===== src/rtl/fan_speed_sel.sv =====
// ---------------------------------------------------------------------------
// fan_speed_sel
//   Upstream stage of the fan PWM generator. Tracks the peak audio magnitude
//   over fixed windows of WIN_US ticks, quantises each window's peak against
//   three thresholds and steps the fan speed index up or down by at most one
//   level per window. Down-steps need a hysteresis margin and a minimum dwell
//   since the last change so music transients do not make the fan chatter.
//
// Ports
//   clk_us        in   1     1 MHz system tick clock
//   rst           in   1     synchronous reset, active-high (beats enable)
//   enable        in   1     0 = force OFF and clear all state
//   sample_valid  in   1     sample qualifies this cycle
//   sample        in   SW    unsigned audio magnitude
//   speed         out  2     speed code (HIGH=00, MED=01, LOW=10, OFF=11)
//   level         out  SW    peak of the last completed window
//   speed_change  out  1     one-cycle pulse on the edge where speed changes
// ---------------------------------------------------------------------------
module fan_speed_sel #(
    parameter int SW        = 12,
    parameter int WIN_US    = 50000,
    parameter int TH_LOW    = 256,
    parameter int TH_MED    = 1024,
    parameter int TH_HIGH   = 2560,
    parameter int HYST      = 64,
    parameter int DWELL_WIN = 4
) (
    input  logic          clk_us,
    input  logic          rst,
    input  logic          enable,
    input  logic          sample_valid,
    input  logic [SW-1:0] sample,
    output logic [1:0]    speed,
    output logic [SW-1:0] level,
    output logic          speed_change
);

    localparam int CW  = (WIN_US > 1) ? $clog2(WIN_US) : 1;
    localparam int DWW = (DWELL_WIN > 0) ? $clog2(DWELL_WIN + 1) : 1;

    localparam logic [CW-1:0]  WIN_LAST  = CW'(WIN_US - 1);
    localparam logic [DWW-1:0] DWELL_MAX = DWW'(DWELL_WIN);

    // Up thresholds, and the down thresholds (TH - HYST, saturated at zero)
    // that the window peak must fall below before leaving that level.
    localparam logic [SW-1:0] TH1 = SW'(TH_LOW);
    localparam logic [SW-1:0] TH2 = SW'(TH_MED);
    localparam logic [SW-1:0] TH3 = SW'(TH_HIGH);
    localparam logic [SW-1:0] DN1 = (TH_LOW  > HYST) ? SW'(TH_LOW  - HYST) : '0;
    localparam logic [SW-1:0] DN2 = (TH_MED  > HYST) ? SW'(TH_MED  - HYST) : '0;
    localparam logic [SW-1:0] DN3 = (TH_HIGH > HYST) ? SW'(TH_HIGH - HYST) : '0;

    // Speed index: 0=OFF, 1=LOW, 2=MED, 3=HIGH. The output code is its inverse.
    logic [CW-1:0]  win_cnt_q,      win_cnt_d;
    logic [SW-1:0]  peak_q,         peak_d;
    logic [1:0]     idx_q,          idx_d;
    logic [DWW-1:0] dwell_cnt_q,    dwell_cnt_d;
    logic [1:0]     speed_q,        speed_d;
    logic [SW-1:0]  level_q,        level_d;
    logic           speed_change_q, speed_change_d;

    logic [SW-1:0]  sample_eff;
    logic [SW-1:0]  fin;
    logic           win_end;
    logic [1:0]     rank;
    logic [SW-1:0]  down_th;
    logic           dwell_ok;

    always_comb begin
        // NOTE: every signal gets a default before any branch so no latch is inferred.
        sample_eff = sample_valid ? sample : '0;
        // Running max including this cycle's sample; at window end this is the final peak.
        fin        = (sample_eff > peak_q) ? sample_eff : peak_q;
        win_end    = (win_cnt_q == WIN_LAST);
        rank       = 2'(fin >= TH1) + 2'(fin >= TH2) + 2'(fin >= TH3);
        dwell_ok   = (dwell_cnt_q >= DWELL_MAX);

        unique case (idx_q)
            2'd1:    down_th = DN1;
            2'd2:    down_th = DN2;
            2'd3:    down_th = DN3;
            default: down_th = '0;
        endcase

        win_cnt_d      = win_cnt_q;
        peak_d         = peak_q;
        idx_d          = idx_q;
        dwell_cnt_d    = dwell_cnt_q;
        level_d        = level_q;
        speed_change_d = 1'b0;

        if (!enable) begin
            // Forced OFF looks exactly like reset and never pulses speed_change.
            win_cnt_d   = '0;
            peak_d      = '0;
            idx_d       = 2'd0;
            dwell_cnt_d = '0;
            level_d     = '0;
        end else if (win_end) begin
            win_cnt_d = '0;
            peak_d    = '0;
            level_d   = fin;
            if (rank > idx_q) begin
                // Up-steps are never dwell-gated, but climb one level per window.
                idx_d          = idx_q + 2'd1;
                dwell_cnt_d    = '0;
                speed_change_d = 1'b1;
            end else if ((rank < idx_q) && (fin < down_th) && dwell_ok) begin
                idx_d          = idx_q - 2'd1;
                dwell_cnt_d    = '0;
                speed_change_d = 1'b1;
            end else if (!dwell_ok) begin
                dwell_cnt_d = dwell_cnt_q + DWW'(1);
            end
        end else begin
            win_cnt_d = win_cnt_q + CW'(1);
            peak_d    = fin;
        end

        speed_d = ~idx_d;
    end

    always_ff @(posedge clk_us) begin
        // NOTE: sequential state uses non-blocking assignments only, so every flop samples pre-edge values.
        if (rst) begin
            win_cnt_q      <= '0;
            peak_q         <= '0;
            idx_q          <= 2'd0;
            dwell_cnt_q    <= '0;
            speed_q        <= 2'b11;
            level_q        <= '0;
            speed_change_q <= 1'b0;
        end else begin
            win_cnt_q      <= win_cnt_d;
            peak_q         <= peak_d;
            idx_q          <= idx_d;
            dwell_cnt_q    <= dwell_cnt_d;
            speed_q        <= speed_d;
            level_q        <= level_d;
            speed_change_q <= speed_change_d;
        end
    end

    assign speed        = speed_q;
    assign level        = level_q;
    assign speed_change = speed_change_q;

endmodule

===== config.mk =====
export PLATFORM = asap7
export DESIGN_NAME = fan_speed_sel
export DESIGN_NICKNAME = d
export VERILOG_FILES = /design/src/rtl/fan_speed_sel.sv
export SDC_FILE = /design/constraint.sdc
export NUM_CORES = 1
export LEC_CHECK = 0
export ABC_CLOCK_PERIOD_IN_PS = 490
export BUFFER_PORTS_ARGS = -buffer_cell BUFx4_ASAP7_75t_R
export CAP_MARGIN = 20
export CORE_UTILIZATION = 35
export CORNER = BC
export CTS_CLUSTER_DIAMETER = 20
export DETAILED_ROUTE_END_ITERATION = 8
export GPL_TIMING_DRIVEN = 0
export PLACE_DENSITY_LB_ADDON = 0.08
export SYNTH_ARGS = -nofsm -noshare
export SYNTH_HDL_FRONTEND = slang
export SYNTH_SLANG_ARGS = --single-unit

===== constraint.sdc =====
# times in ps, capacitances in fF
create_clock -name clk_us -period 490 [get_ports clk_us]
set_input_delay 73.5 -clock clk_us [delete_from_list [all_inputs] [get_ports clk_us]]
set_output_delay 73.5 -clock clk_us [all_outputs]
set_load 3 [all_outputs]

==> impl_results.md, run 1 <==
- End of the worst register-to-register path: idx_q[0]$_SDFF_PP0_
- Number of buffers added on ports: 28
- Combinational group share of total power: 22.0%
- Number of instances resized during post-cts repair: 0
- Clock transition at the register clock pins on the worst setup and hold paths after CTS: 21 ps
- Static Leakage: 32.84 nW
- Worst-skew pair later-pin latency: 45 ps
- Yosys Warn Count: 1
- Path type of the worst setup path: flip-flop to flip-flop
- Peak supply drop: 0.003699 V
- Placed wire-length estimate: 654.7 um
- Clock buffers created by TritonCTS: 5
- Upper clock frequency limit: 3.186 GHz
- Startpoint of the lowest-slack register-to-register path: peak_q[10]$_SDFF_PP0_
- Floorplan Core Area: 119.6 um^2
- Post-synth top area share: 32.30%
- Iteration-0 DRC Markers: 33
- Kind of start point of the critical path: flip-flop
- Width of the chip: 13.13 um
- Setup slack of the critical path after layout: 176.1 ps
- Post-synth top cells: DFFHQNx1_ASAP7_75t_R, INVx1_ASAP7_75t_R, AND3x1_ASAP7_75t_R
- Routability Congestion: 0.5100
- P per Cell Area: 7440 mW/mm^2
- Number of hold buffers added after CTS: 0
- Via count of the first global-routing pass: 2877
- Post-CTS Setup Bufs: 0
- Clock Power Share: 36.3%
- Effective utilization at floorplan: 36.24%
- GRT Util Overall: 5.820%
- Clock tree from TritonCTS: done
- Destination of the worst hold path: win_cnt_q[1]$_SDFF_PP0_
- Switching part of the total: 26.49%
- Data required, critical path: 526 ps
- Arrival time reported for the critical path endpoint: 350 ps
- Clock buffer depth: 2
- Rows: 40
- Mean cell area of the mapped netlist: 0.1214 um^2
- M3 WL post-DR: 381 um
- Post-synth cell types: 41
- # IOs: 31
- Main synth FF type: DFFHQNx1_ASAP7_75t_R
- Crit end category: flip-flop
- Non-filler instance count after layout: 473
- Post-synthesis async set-or-reset flop share: 0%
- Worst hold path cell count: 2
- Power share of the sequential group: 41.8%
- Buffer cell driving the clock tree root: BUFx4_ASAP7_75t_R
- Max transition margin: 83.76%
- Synthesized netlist net count: 373
- Antenna diodes: 0
- Launch point of the worst hold path: enable
- Maximum fanout along the worst path: 10
- Worst slew pin tran: 51.97 ps
- Worst hold path type: input pin to flip-flop
- Leading cell types by total area after synthesis: DFFHQNx1_ASAP7_75t_R, OA211x2_ASAP7_75t_R, AND3x1_ASAP7_75t_R
- Number of standard cells after synthesis: 357
- Share of cells above drive strength 1: 39.44%
- M4 routed wirelength: 47 um
- Top cell type by total area after synthesis: DFFHQNx1_ASAP7_75t_R
- Internal Pwr Total: 0.0002735 W
- Global-route wire length before repair: 1332 um
- Min Hold Slack: 45.75 ps
- Worst setup skew after layout: 3.276 ps
- Pre-CTS setup slack: 131.7 ps
- Setup repair after global routing missed its margin: no
- TritonCTS sink count: 48
- # fillers: 646
- Minimum clock period: 313.9 ps
- Sequential fraction of the synthesis area: 32.30%
- Post-placement cell count: 465
- R2r setup slk: 176 ps
- CTS H-tree depth: 2
- Full die area: 172.3 um^2
- Final layout net count: 408
- Chip height: 13.13 um
- Final ANT Viol Nets: 0
- Gr ovfl total: 0
- Reg2reg path depth: 11
- Length of routed wiring on M2: 373 um
- Maximum number of pins on one net before global-route repair: 16
- Sum of negative setup slack: 0 ps
- Fraction of the cycle the final worst path needs: 64.06%
- Timing startpoint of the critical path: peak_q[10]$_SDFF_PP0_
- Via-per-instance ratio: 6.512
- Detailed Route WL: 827 um
- Average wire per standard cell: 1.748 um
- Router iterations before antenna repair: 3
- Layout area overhead: 15.44%
- Summed instance area of the synthesized netlist: 43.33 um^2
- Max cap viols: 0
- Max Slew Vio Count: 0
- Most repeated cell in the gate-level netlist after synthesis: DFFHQNx1_ASAP7_75t_R
- Final-report setup violation count: 0
- Flip-flop and latch count after synthesis: 48
- Detailed-route via count: 3080
- Final number of hold-violating endpoints: 0
- Switching power total: 0.00009861 W
- Outcome: completed
- DRC violation count after routing: 0
## registers in the layout, indices dropped and copies added, names as in the netlist
signal,cells
dwell_cnt_q,3
idx_q,2
level,12
peak_q,12
speed,2
speed_change,1
win_cnt_q,16
## stage by stage
step	total power [W]	instance area (um^2)	utilization [%]
2_1_floorplan	0.0002301	43.33	-
3_3_place_gp	0.0002438	48.52	40.59
3_5_place_dp	0.0002439	48.52	40.59
4_1_cts	0.0003750	50.02	41.84
5_1_grt	0.0003830	50.02	41.84
6_report	0.0003722	50.02	41.84
## cells in the final DEF (no fill, tap or decap), types with 2 or more instances in the layout
master,count
AO221x1_ASAP7_75t_R,2
BUFx24_ASAP7_75t_R,2
AOI21x1_ASAP7_75t_R,14
OR4x1_ASAP7_75t_R,5
AO21x1_ASAP7_75t_R,17
OA211x2_ASAP7_75t_R,25
NAND2x1_ASAP7_75t_R,19
AND5x1_ASAP7_75t_R,3
AOI211x1_ASAP7_75t_R,3
AND4x1_ASAP7_75t_R,11
OR5x1_ASAP7_75t_R,2
OR3x1_ASAP7_75t_R,14
AO31x2_ASAP7_75t_R,2
AND2x2_ASAP7_75t_R,27
BUFx3_ASAP7_75t_R,3
OA21x2_ASAP7_75t_R,7
BUFx4_ASAP7_75t_R,33
XOR2x1_ASAP7_75t_R,2
AND3x1_ASAP7_75t_R,29
DFFHQNx1_ASAP7_75t_R,48
XOR2x2_ASAP7_75t_R,5
OAI21x1_ASAP7_75t_R,13
NOR2x1_ASAP7_75t_R,4
INVx1_ASAP7_75t_R,47
OA221x2_ASAP7_75t_R,2
BUFx2_ASAP7_75t_R,16
OA22x2_ASAP7_75t_R,2
OR2x2_ASAP7_75t_R,20
## cell type report
| class | count | area [um^2] | share of cell area, % |
|---|---|---|---|
| Inverter | 48 | 2.114 | 4.226 |
| Clock buffer | 8 | 1.502 | 3.002 |
| Buffer | 20 | 1.575 | 3.148 |
| Multi-Input combinational cell | 241 | 25.65 | 51.27 |
| Sequential cell | 48 | 14.00 | 27.98 |
| Tap cell | 80 | 2.333 | 4.663 |
| Timing Repair Buffer | 28 | 2.858 | 5.713 |
## cells by family after synthesis
group	after synthesis	share of synthesized area [%]
compound gates	92	25.81
xor+xnor	9	3.432
flops	48	32.30
fa+ha+maj	1	0.3028
buf+inv	68	8.513
simple gates	139	29.64
## worst max-delay path, cell delays in order (launching register included)
cell	delay, ps
DFFHQNx1_ASAP7_75t_R	54
OA211x2_ASAP7_75t_R	37
OA21x2_ASAP7_75t_R	18
AO21x1_ASAP7_75t_R	18
AO221x1_ASAP7_75t_R	26
AO22x2_ASAP7_75t_R	26
BUFx3_ASAP7_75t_R	20
AO21x1_ASAP7_75t_R	19
AO31x2_ASAP7_75t_R	19
AND3x4_ASAP7_75t_R	24
OR4x1_ASAP7_75t_R	30
NAND2x1_ASAP7_75t_R	11
## how the worst max path moves through the flow
stage | end | slack (ps) | cells after the start
5_1_grt | idx_q[0]$_SDFF_PP0_ | 167 | 11
3_3_place_gp | idx_q[0]$_SDFF_PP0_ | 131 | 13
3_5_place_dp | idx_q[0]$_SDFF_PP0_ | 132 | 13
2_1_floorplan | idx_q[0]$_SDFF_PP0_ | 163 | 12
4_1_cts | idx_q[0]$_SDFF_PP0_ | 177 | 11
6_report | idx_q[0]$_SDFF_PP0_ | 176 | 11
## layer usage
layer  global-route usage (%)  part of all wire, %  vias up
M7                          0                    0        -
M5                      1.654                  3.0        0
M2                      13.81                   45     1644
M4                      1.763                  5.7       25
M6                          0                    0        0
M3                      11.14                   46      109
M1                          -                    -     1302
## power by group through the flow
stage | Sequential (W) | Clock (W) | Combinational (W)
6_report | 0.000155 | 0.000135 | 0.0000818
5_1_grt | 0.000156 | 0.000141 | 0.0000861
4_1_cts | 0.000155 | 0.000137 | 0.0000826
3_5_place_dp | 0.000162 | 0 | 0.0000823
3_3_place_gp | 0.000162 | 0 | 0.0000823
2_1_floorplan | 0.000161 | 0 | 0.0000692
(Power assumes the default switching activity.)
==> run 2: changes to the inputs <==
--- a/config.mk
+++ b/config.mk
@@ -5,7 +5,7 @@
 export SDC_FILE = /design/constraint.sdc
 export NUM_CORES = 1
 export LEC_CHECK = 0
-export ABC_CLOCK_PERIOD_IN_PS = 490
+export ABC_CLOCK_PERIOD_IN_PS = 300
 export BUFFER_PORTS_ARGS = -buffer_cell BUFx4_ASAP7_75t_R
 export CAP_MARGIN = 20
 export CORE_UTILIZATION = 35
==> constraint.sdc (replaced) <==
# times in ps, capacitances in fF
create_clock -name clk_us -period 300 [get_ports clk_us]
set_input_delay 45 -clock clk_us [delete_from_list [all_inputs] [get_ports clk_us]]
set_output_delay 45 -clock clk_us [all_outputs]
set_load 3 [all_outputs]
==> run 2 against run 1 <==
Count of clock-buffer cells in the layout is 3 lower. Via count is 3.4% higher. Sequential cell count stayed put. Cell count is 3.6% higher. Sequential share of layout area is 0.52 points lower. First-iteration DRC count is 120% higher. Final area is 2.3% higher. Clock power is 9% lower. Maximum frequency is 5.2% higher. Combinational power is 82% higher. Clock skew is 0.27 ps higher. Wire length is 2.8% higher. Largest cell class unchanged.
==> impl_results.md, run 2 (synthesized netlist as in run 1, its figures left out) <==
- Destination of the worst hold path: win_cnt_q[1]$_SDFF_PP0_
- Worst slew pin tran: 50.78 ps
- Launch point of the worst hold path: enable
- CTS H-tree depth: 2
- # IOs: 31
- Number of buffers added on ports: 28
- Router iterations before antenna repair: 3
- Worst path depth: 11
- TritonCTS sink count: 48
- Worst setup skew after layout: 3.549 ps
- Startpoint of the lowest-slack register-to-register path: peak_q[7]$_SDFF_PP0_
- GRT Util Overall: 6.069%
- Largest delay share family, worst path: compound AO/OA/AOI/OAI gates
- Length of routed wiring on M2: 387 um
- Routability Congestion: 0.5100
- Final layout net count: 426
- Max Slew Vio Count: 0
- Effective utilization at floorplan: 36.24%
- Static Leakage: 35.10 nW
- M4 routed wirelength: 43 um
- Commonest non-fill, non-tap cell in the layout: INVx1_ASAP7_75t_R
- Outcome: completed
- R2r setup slk: 2 ps
- End of the worst register-to-register path: idx_q[0]$_SDFF_PP0_
- Layout area overhead: 18.14%
- Footprint of the multi-input gates: 25.78 um^2
- Worst hold path cell count: 2
- Detailed-route via count: 3186
- Max stage delay on crit path: 36 ps
- P per Cell Area: 10260 mW/mm^2
- Worst-skew pair later-pin latency: 45 ps
- Worst hold path type: input pin to flip-flop
- Setup repair after global routing missed its margin: yes
- Detailed Route WL: 850 um
- Via-per-instance ratio: 6.502
- Clock buffer depth: 2
- Upper clock frequency limit: 3.351 GHz
- Global-route wire length before repair: 1406 um
- Total power: 0.0005250 W
- Non-filler instance count after layout: 490
- Slowest-stage cell, CP: DFFHQNx1_ASAP7_75t_R
- Rows: 40
- Peak supply drop: 0.003642 V
- Max reg flops: 16
- Width of the chip: 13.13 um
- Chip height: 13.13 um
- Final-report setup violation count: 0
- Average wire per standard cell: 1.735 um
- Maximum number of pins on one net before global-route repair: 15
- Antenna diodes: 0
- Placed wire-length estimate: 653.4 um
- Max transition margin: 84.13%
- # fillers: 647
- Arrival time reported for the critical path endpoint: 334 ps
- Clock buffers created by TritonCTS: 5
- Iteration-0 DRC Markers: 72
- Buffer cell driving the clock tree root: BUFx4_ASAP7_75t_R
- Register containing the most flip-flops in the final layout: win_cnt_q
- Full die area: 172.3 um^2
- Data required, critical path: 335 ps
- Max cap viols: 0
- Maximum fanout along the worst path: 7
- Via count of the first global-routing pass: 3043
- Clock tree from TritonCTS: done
- Minimum clock period: 298.4 ps
- Crit end category: flip-flop
- Path type of the worst setup path: flip-flop to flip-flop
- Clock transition at the register clock pins on the worst setup and hold paths after CTS: 20 ps
- Fraction of the cycle the final worst path needs: 99.48%
- Gr ovfl total: 0
- Floorplan Core Area: 119.6 um^2
- DRC violation count after routing: 0
- Post-placement cell count: 465
- Final number of hold-violating endpoints: 0
- Commonest non-fill, non-tap cells in the layout: INVx1_ASAP7_75t_R, DFFHQNx1_ASAP7_75t_R, BUFx4_ASAP7_75t_R
- List of cells traversed by the critical path: BUFx2 -> XOR2x1 -> AND4x1 -> OR3x1 -> AO221x1 -> AO22x2 -> AO21x1 -> OA211x2 -> OA221x2 -> OR4x1 -> NAND2x1
- Kind of start point of the critical path: flip-flop
- M3 WL post-DR: 397 um
- Setup slack of the critical path after layout: 1.571 ps
- Final ANT Viol Nets: 0
- Share of cells above drive strength 1: 43.66%
- Flip-flop and latch area: 14.06 um^2
- Pre-CTS setup slack: -31.13 ps
- Reg2reg path depth: 11
- Combined buffer and inverter count along the critical path: 1
- Number of hold buffers added after CTS: 0
[run 2: cell count changes in the layout (fill, tap and decap cells not counted), sizes merged]
cell  change
BUF      +15
INV       +2
[run 2: area by class of cell]
| type | count | share of cell area, % |
|---|---|---|
| timing repair buffer | 46 | 8.886 |
| clock inverter | 2 | 0.2848 |
| sequential | 48 | 27.46 |
| tap | 80 | 4.557 |
| clock buffer | 5 | 0.9969 |
| inverter | 48 | 4.130 |
| buffer | 20 | 3.332 |
| multi-input combinational | 241 | 50.36 |
[run 2: worst register-to-register path, delay by kind of cell, from the launching register on]
kind                      cells  stage delay, ps
AOI/OAI and AO/OA             5             132
xor gates and xnor gates      1              21
buffers and inverters         1              23
DFF                           1              36
and+or+nand+nor               4              78
[run 2: repair_timing]
item,in CTS,in global routing
setup endpoints to repair,7,6
setup buffers,12,6
pin swaps,9,8
gates resized for setup,6,5
[run 2: how the worst max path moves through the flow]
stage | to | slack, ps | start
final | idx_q[0]$_SDFF_PP0_ | 2 | peak_q[7]$_SDFF_PP0_
after global routing | idx_q[0]$_SDFF_PP0_ | -6 | peak_q[11]$_SDFF_PP0_
after CTS | idx_q[0]$_SDFF_PP0_ | 0.08 | peak_q[9]$_SDFF_PP0_
after detailed placement | idx_q[0]$_SDFF_PP0_ | -31 | sample_valid
after global placement | idx_q[0]$_SDFF_PP0_ | -29 | sample_valid
after floorplan | win_cnt_q[15]$_SDFF_PP0_ | 1 | win_cnt_q[0]$_SDFF_PP0_
[run 2: per-stage QoR]
stage               setup TNS, ps  instance area, um^2  hold slack, ps  util, %
floorplan                       0                43.33           43.58        -
global placement           -297.0                48.52           44.81    40.59
detailed placement         -348.7                48.52           44.79    40.59
CTS                             0                50.42           16.34    42.17
global route               -12.04                51.19           15.54    42.82
finish                          0                51.19           17.85    42.82
[run 2: metal layers]
layer / part of all wire [%] / global-route usage (%) / up-vias
M1: - / - / 1338
M2: 46 / 14.66 / 1728
M3: 47 / 11.53 / 96
M4: 5.1 / 1.853 / 24
M5: 2.5 / 1.514 / 0
M6: 0 / 0 / 0
M7: 0 / 0 / -
[run 2: report_power, final]
| group | internal, W | total [W] | switching [W] |
|---|---|---|---|
| logic | 0.0000735 | 0.000149 | 0.0000758 |
| registers | 0.000247 | 0.000252 | 0.00000498 |
| clock network | 0.0000439 | 0.000123 | 0.0000792 |
| total | 0.000365 | 0.000525 | 0.000160 |
==> run 3: changes to the inputs <==
--- a/config.mk
+++ b/config.mk
@@ -8,6 +8,9 @@
 export ABC_CLOCK_PERIOD_IN_PS = 300
 export BUFFER_PORTS_ARGS = -buffer_cell BUFx4_ASAP7_75t_R
 export CAP_MARGIN = 20
+export CELL_PAD_IN_SITES_DETAIL_PLACEMENT = 0
+export CELL_PAD_IN_SITES_GLOBAL_PLACEMENT = 1
+export CORE_MARGIN = 2.5
 export CORE_UTILIZATION = 35
 export CORNER = BC
 export CTS_CLUSTER_DIAMETER = 20
==> run 3 against run 2 <==
Sequential cell count unchanged. Register-to-register slack about the same. Wire length increased by 9.1%. Combinational power is essentially flat. Critical path type unchanged.
==> impl_results.md, run 3 (synthesized netlist as in run 1, its figures left out) <==
- Max cap viols: 0
- Commonest non-fill, non-tap cells in the layout: INVx1_ASAP7_75t_R, DFFHQNx1_ASAP7_75t_R, BUFx4_ASAP7_75t_R
- Clock buffer depth: 2
- Routability Congestion: 0.5158
- Final ANT Viol Nets: 0
- Data required, critical path: 336 ps
- Reg2reg path depth: 10
- Maximum number of pins on one net before global-route repair: 16
- Detailed-route via count: 3206
- Destination of the worst hold path: win_cnt_q[1]$_SDFF_PP0_
- Chip height: 16.13 um
- Router iterations before antenna repair: 3
- Iteration-0 DRC Markers: 77
- Worst hold path type: input pin to flip-flop
- CTS H-tree depth: 2
- Worst-skew pair later-pin latency: 44 ps
- Placed wire-length estimate: 717.3 um
- # IOs: 31
- Kind of start point of the critical path: flip-flop
- GRT Util Overall: 4.285%
- Via-per-instance ratio: 6.490
- TritonCTS sink count: 48
- End of the worst register-to-register path: idx_q[0]$_SDFF_PP0_
- Clock buffers created by TritonCTS: 5
- Width of the chip: 16.13 um
- P per Cell Area: 11420 mW/mm^2
- Minimum clock period: 297.1 ps
- Clock tree from TritonCTS: done
- Min Hold Slack: 16.32 ps
- Worst hold path cell count: 2
- Effective utilization at floorplan: 36.24%
- Crit end category: flip-flop
- Upper clock frequency limit: 3.366 GHz
- Detailed Route WL: 927 um
- Final layout net count: 429
- Max reg flops: 16
- Worst slew pin tran: 51.33 ps
- Number of buffers added on ports: 28
- Floorplan Core Area: 119.6 um^2
- Final number of hold-violating endpoints: 0
- Clock transition at the register clock pins on the worst setup and hold paths after CTS: 22 ps
- Setup repair after global routing missed its margin: yes
- Average wire per standard cell: 1.877 um
- Register containing the most flip-flops in the final layout: win_cnt_q
- Maximum fanout along the worst path: 5
- Launch point of the worst hold path: enable
- Final-report setup violation count: 0
- Antenna diodes: 0
- Full die area: 260.0 um^2
- Peak supply drop: 0.005992 V
- R2r setup slk: 3 ps
- Core utilization of the finished layout: 43.56%
- Global-route wire length before repair: 1501 um
- Footprint of the multi-input gates: 25.78 um^2
- # fillers: 659
- Rows: 40
- Static Leakage: 36.26 nW
- Startpoint of the lowest-slack register-to-register path: peak_q[11]$_SDFF_PP0_
- Gr ovfl total: 0
- Layout area overhead: 20.19%
- Fraction of the cycle the final worst path needs: 99.04%
- Path type of the worst setup path: flip-flop to flip-flop
- Via count of the first global-routing pass: 3095
- Number of hold buffers added after CTS: 0
- Commonest non-fill, non-tap cell in the layout: INVx1_ASAP7_75t_R
- Flip-flop and latch area: 14.07 um^2
- Buffer cell driving the clock tree root: BUFx4_ASAP7_75t_R
- Max Slew Vio Count: 0
- Arrival time reported for the critical path endpoint: 333 ps
- Worst setup skew after layout: 3.360 ps
- Outcome: completed
- Share of cells above drive strength 1: 44.44%
- Max transition margin: 83.96%
- DRC violation count after routing: 0
-- run 3: changes by cell type in the layout (fill, tap and decap cells not counted), sizes merged --
| cell | delta |
|---|---|
| BUF | +5 |
| INV | -1 |
-- run 3: how the worst max path moves through the flow --
stage / slack, ps / depth (start not counted) / from / endpoint
after floorplan: 1 / 10 / win_cnt_q[0]$_SDFF_PP0_ / win_cnt_q[15]$_SDFF_PP0_
after global placement: -31 / 13 / sample_valid / idx_q[0]$_SDFF_PP0_
after detailed placement: -30 / 13 / sample_valid / idx_q[0]$_SDFF_PP0_
after CTS: 0.06 / 11 / peak_q[8]$_SDFF_PP0_ / idx_q[0]$_SDFF_PP0_
after global routing: -5 / 10 / peak_q[11]$_SDFF_PP0_ / idx_q[0]$_SDFF_PP0_
final: 3 / 10 / peak_q[11]$_SDFF_PP0_ / idx_q[0]$_SDFF_PP0_
-- run 3: area by class of cell --
type | count | share of cell area [%]
repair buffers | 49 | 9.239
plain buffers | 20 | 3.303
inverters | 48 | 4.059
multi-input cells | 241 | 49.50
clock buffers | 7 | 2.268
well taps | 80 | 4.479
flip-flops and latches | 48 | 27.02
clock inverters | 1 | 0.1400
-- run 3: worst max-delay path, stage by stage, from the launching register on --
cell and delay (ps):
DFFHQNx2_ASAP7_75t_R 50, XNOR2x2_ASAP7_75t_R 27, OR4x1_ASAP7_75t_R 25, NAND3x1_ASAP7_75t_R 12, AND4x2_ASAP7_75t_R 35, AOI22x1_ASAP7_75t_R 14, OR3x1_ASAP7_75t_R 22, OA211x2_ASAP7_75t_R 30
OA221x2_ASAP7_75t_R 31, OR4x1_ASAP7_75t_R 30, NAND2x1_ASAP7_75t_R 11
-- run 3: where the power goes --
group	internal (W)	total (W)	switching, W
registers	0.000247	0.000252	0.00000504
logic	0.0000732	0.000149	0.0000760
clock network	0.000109	0.000193	0.0000843
total	0.000429	0.000595	0.000165
-- run 3: timing repair --
item	CTS	global route
pin swaps	10	12
cloned	0	0
setup endpoints to repair	7	6
setup buffers	11	10
resized for setup	6	7
-- run 3: metrics by stage --
stage               setup WS, ps  setup TNS, ps  cell area (um^2)  cells  total power (W)
finish                     2.884              0             52.08    494        0.0005946
global route              -5.013         -10.43             52.08    494        0.0006122
CTS                      0.05859              0             50.90    484        0.0005906
detailed placement        -30.19         -319.7             48.52    465        0.0003986
global placement          -31.13         -345.7             48.52    465        0.0003989
floorplan                  1.006              0             43.33    357        0.0003758
-- run 3: per-layer routing --
metal	vias to the layer above	track usage, %	wire length, um
M7	-	0	0
M6	0	0	0
M5	0	1.106	35
M4	24	1.787	62
M3	91	8.051	423
M2	1747	9.903	407
M1	1344	-	-
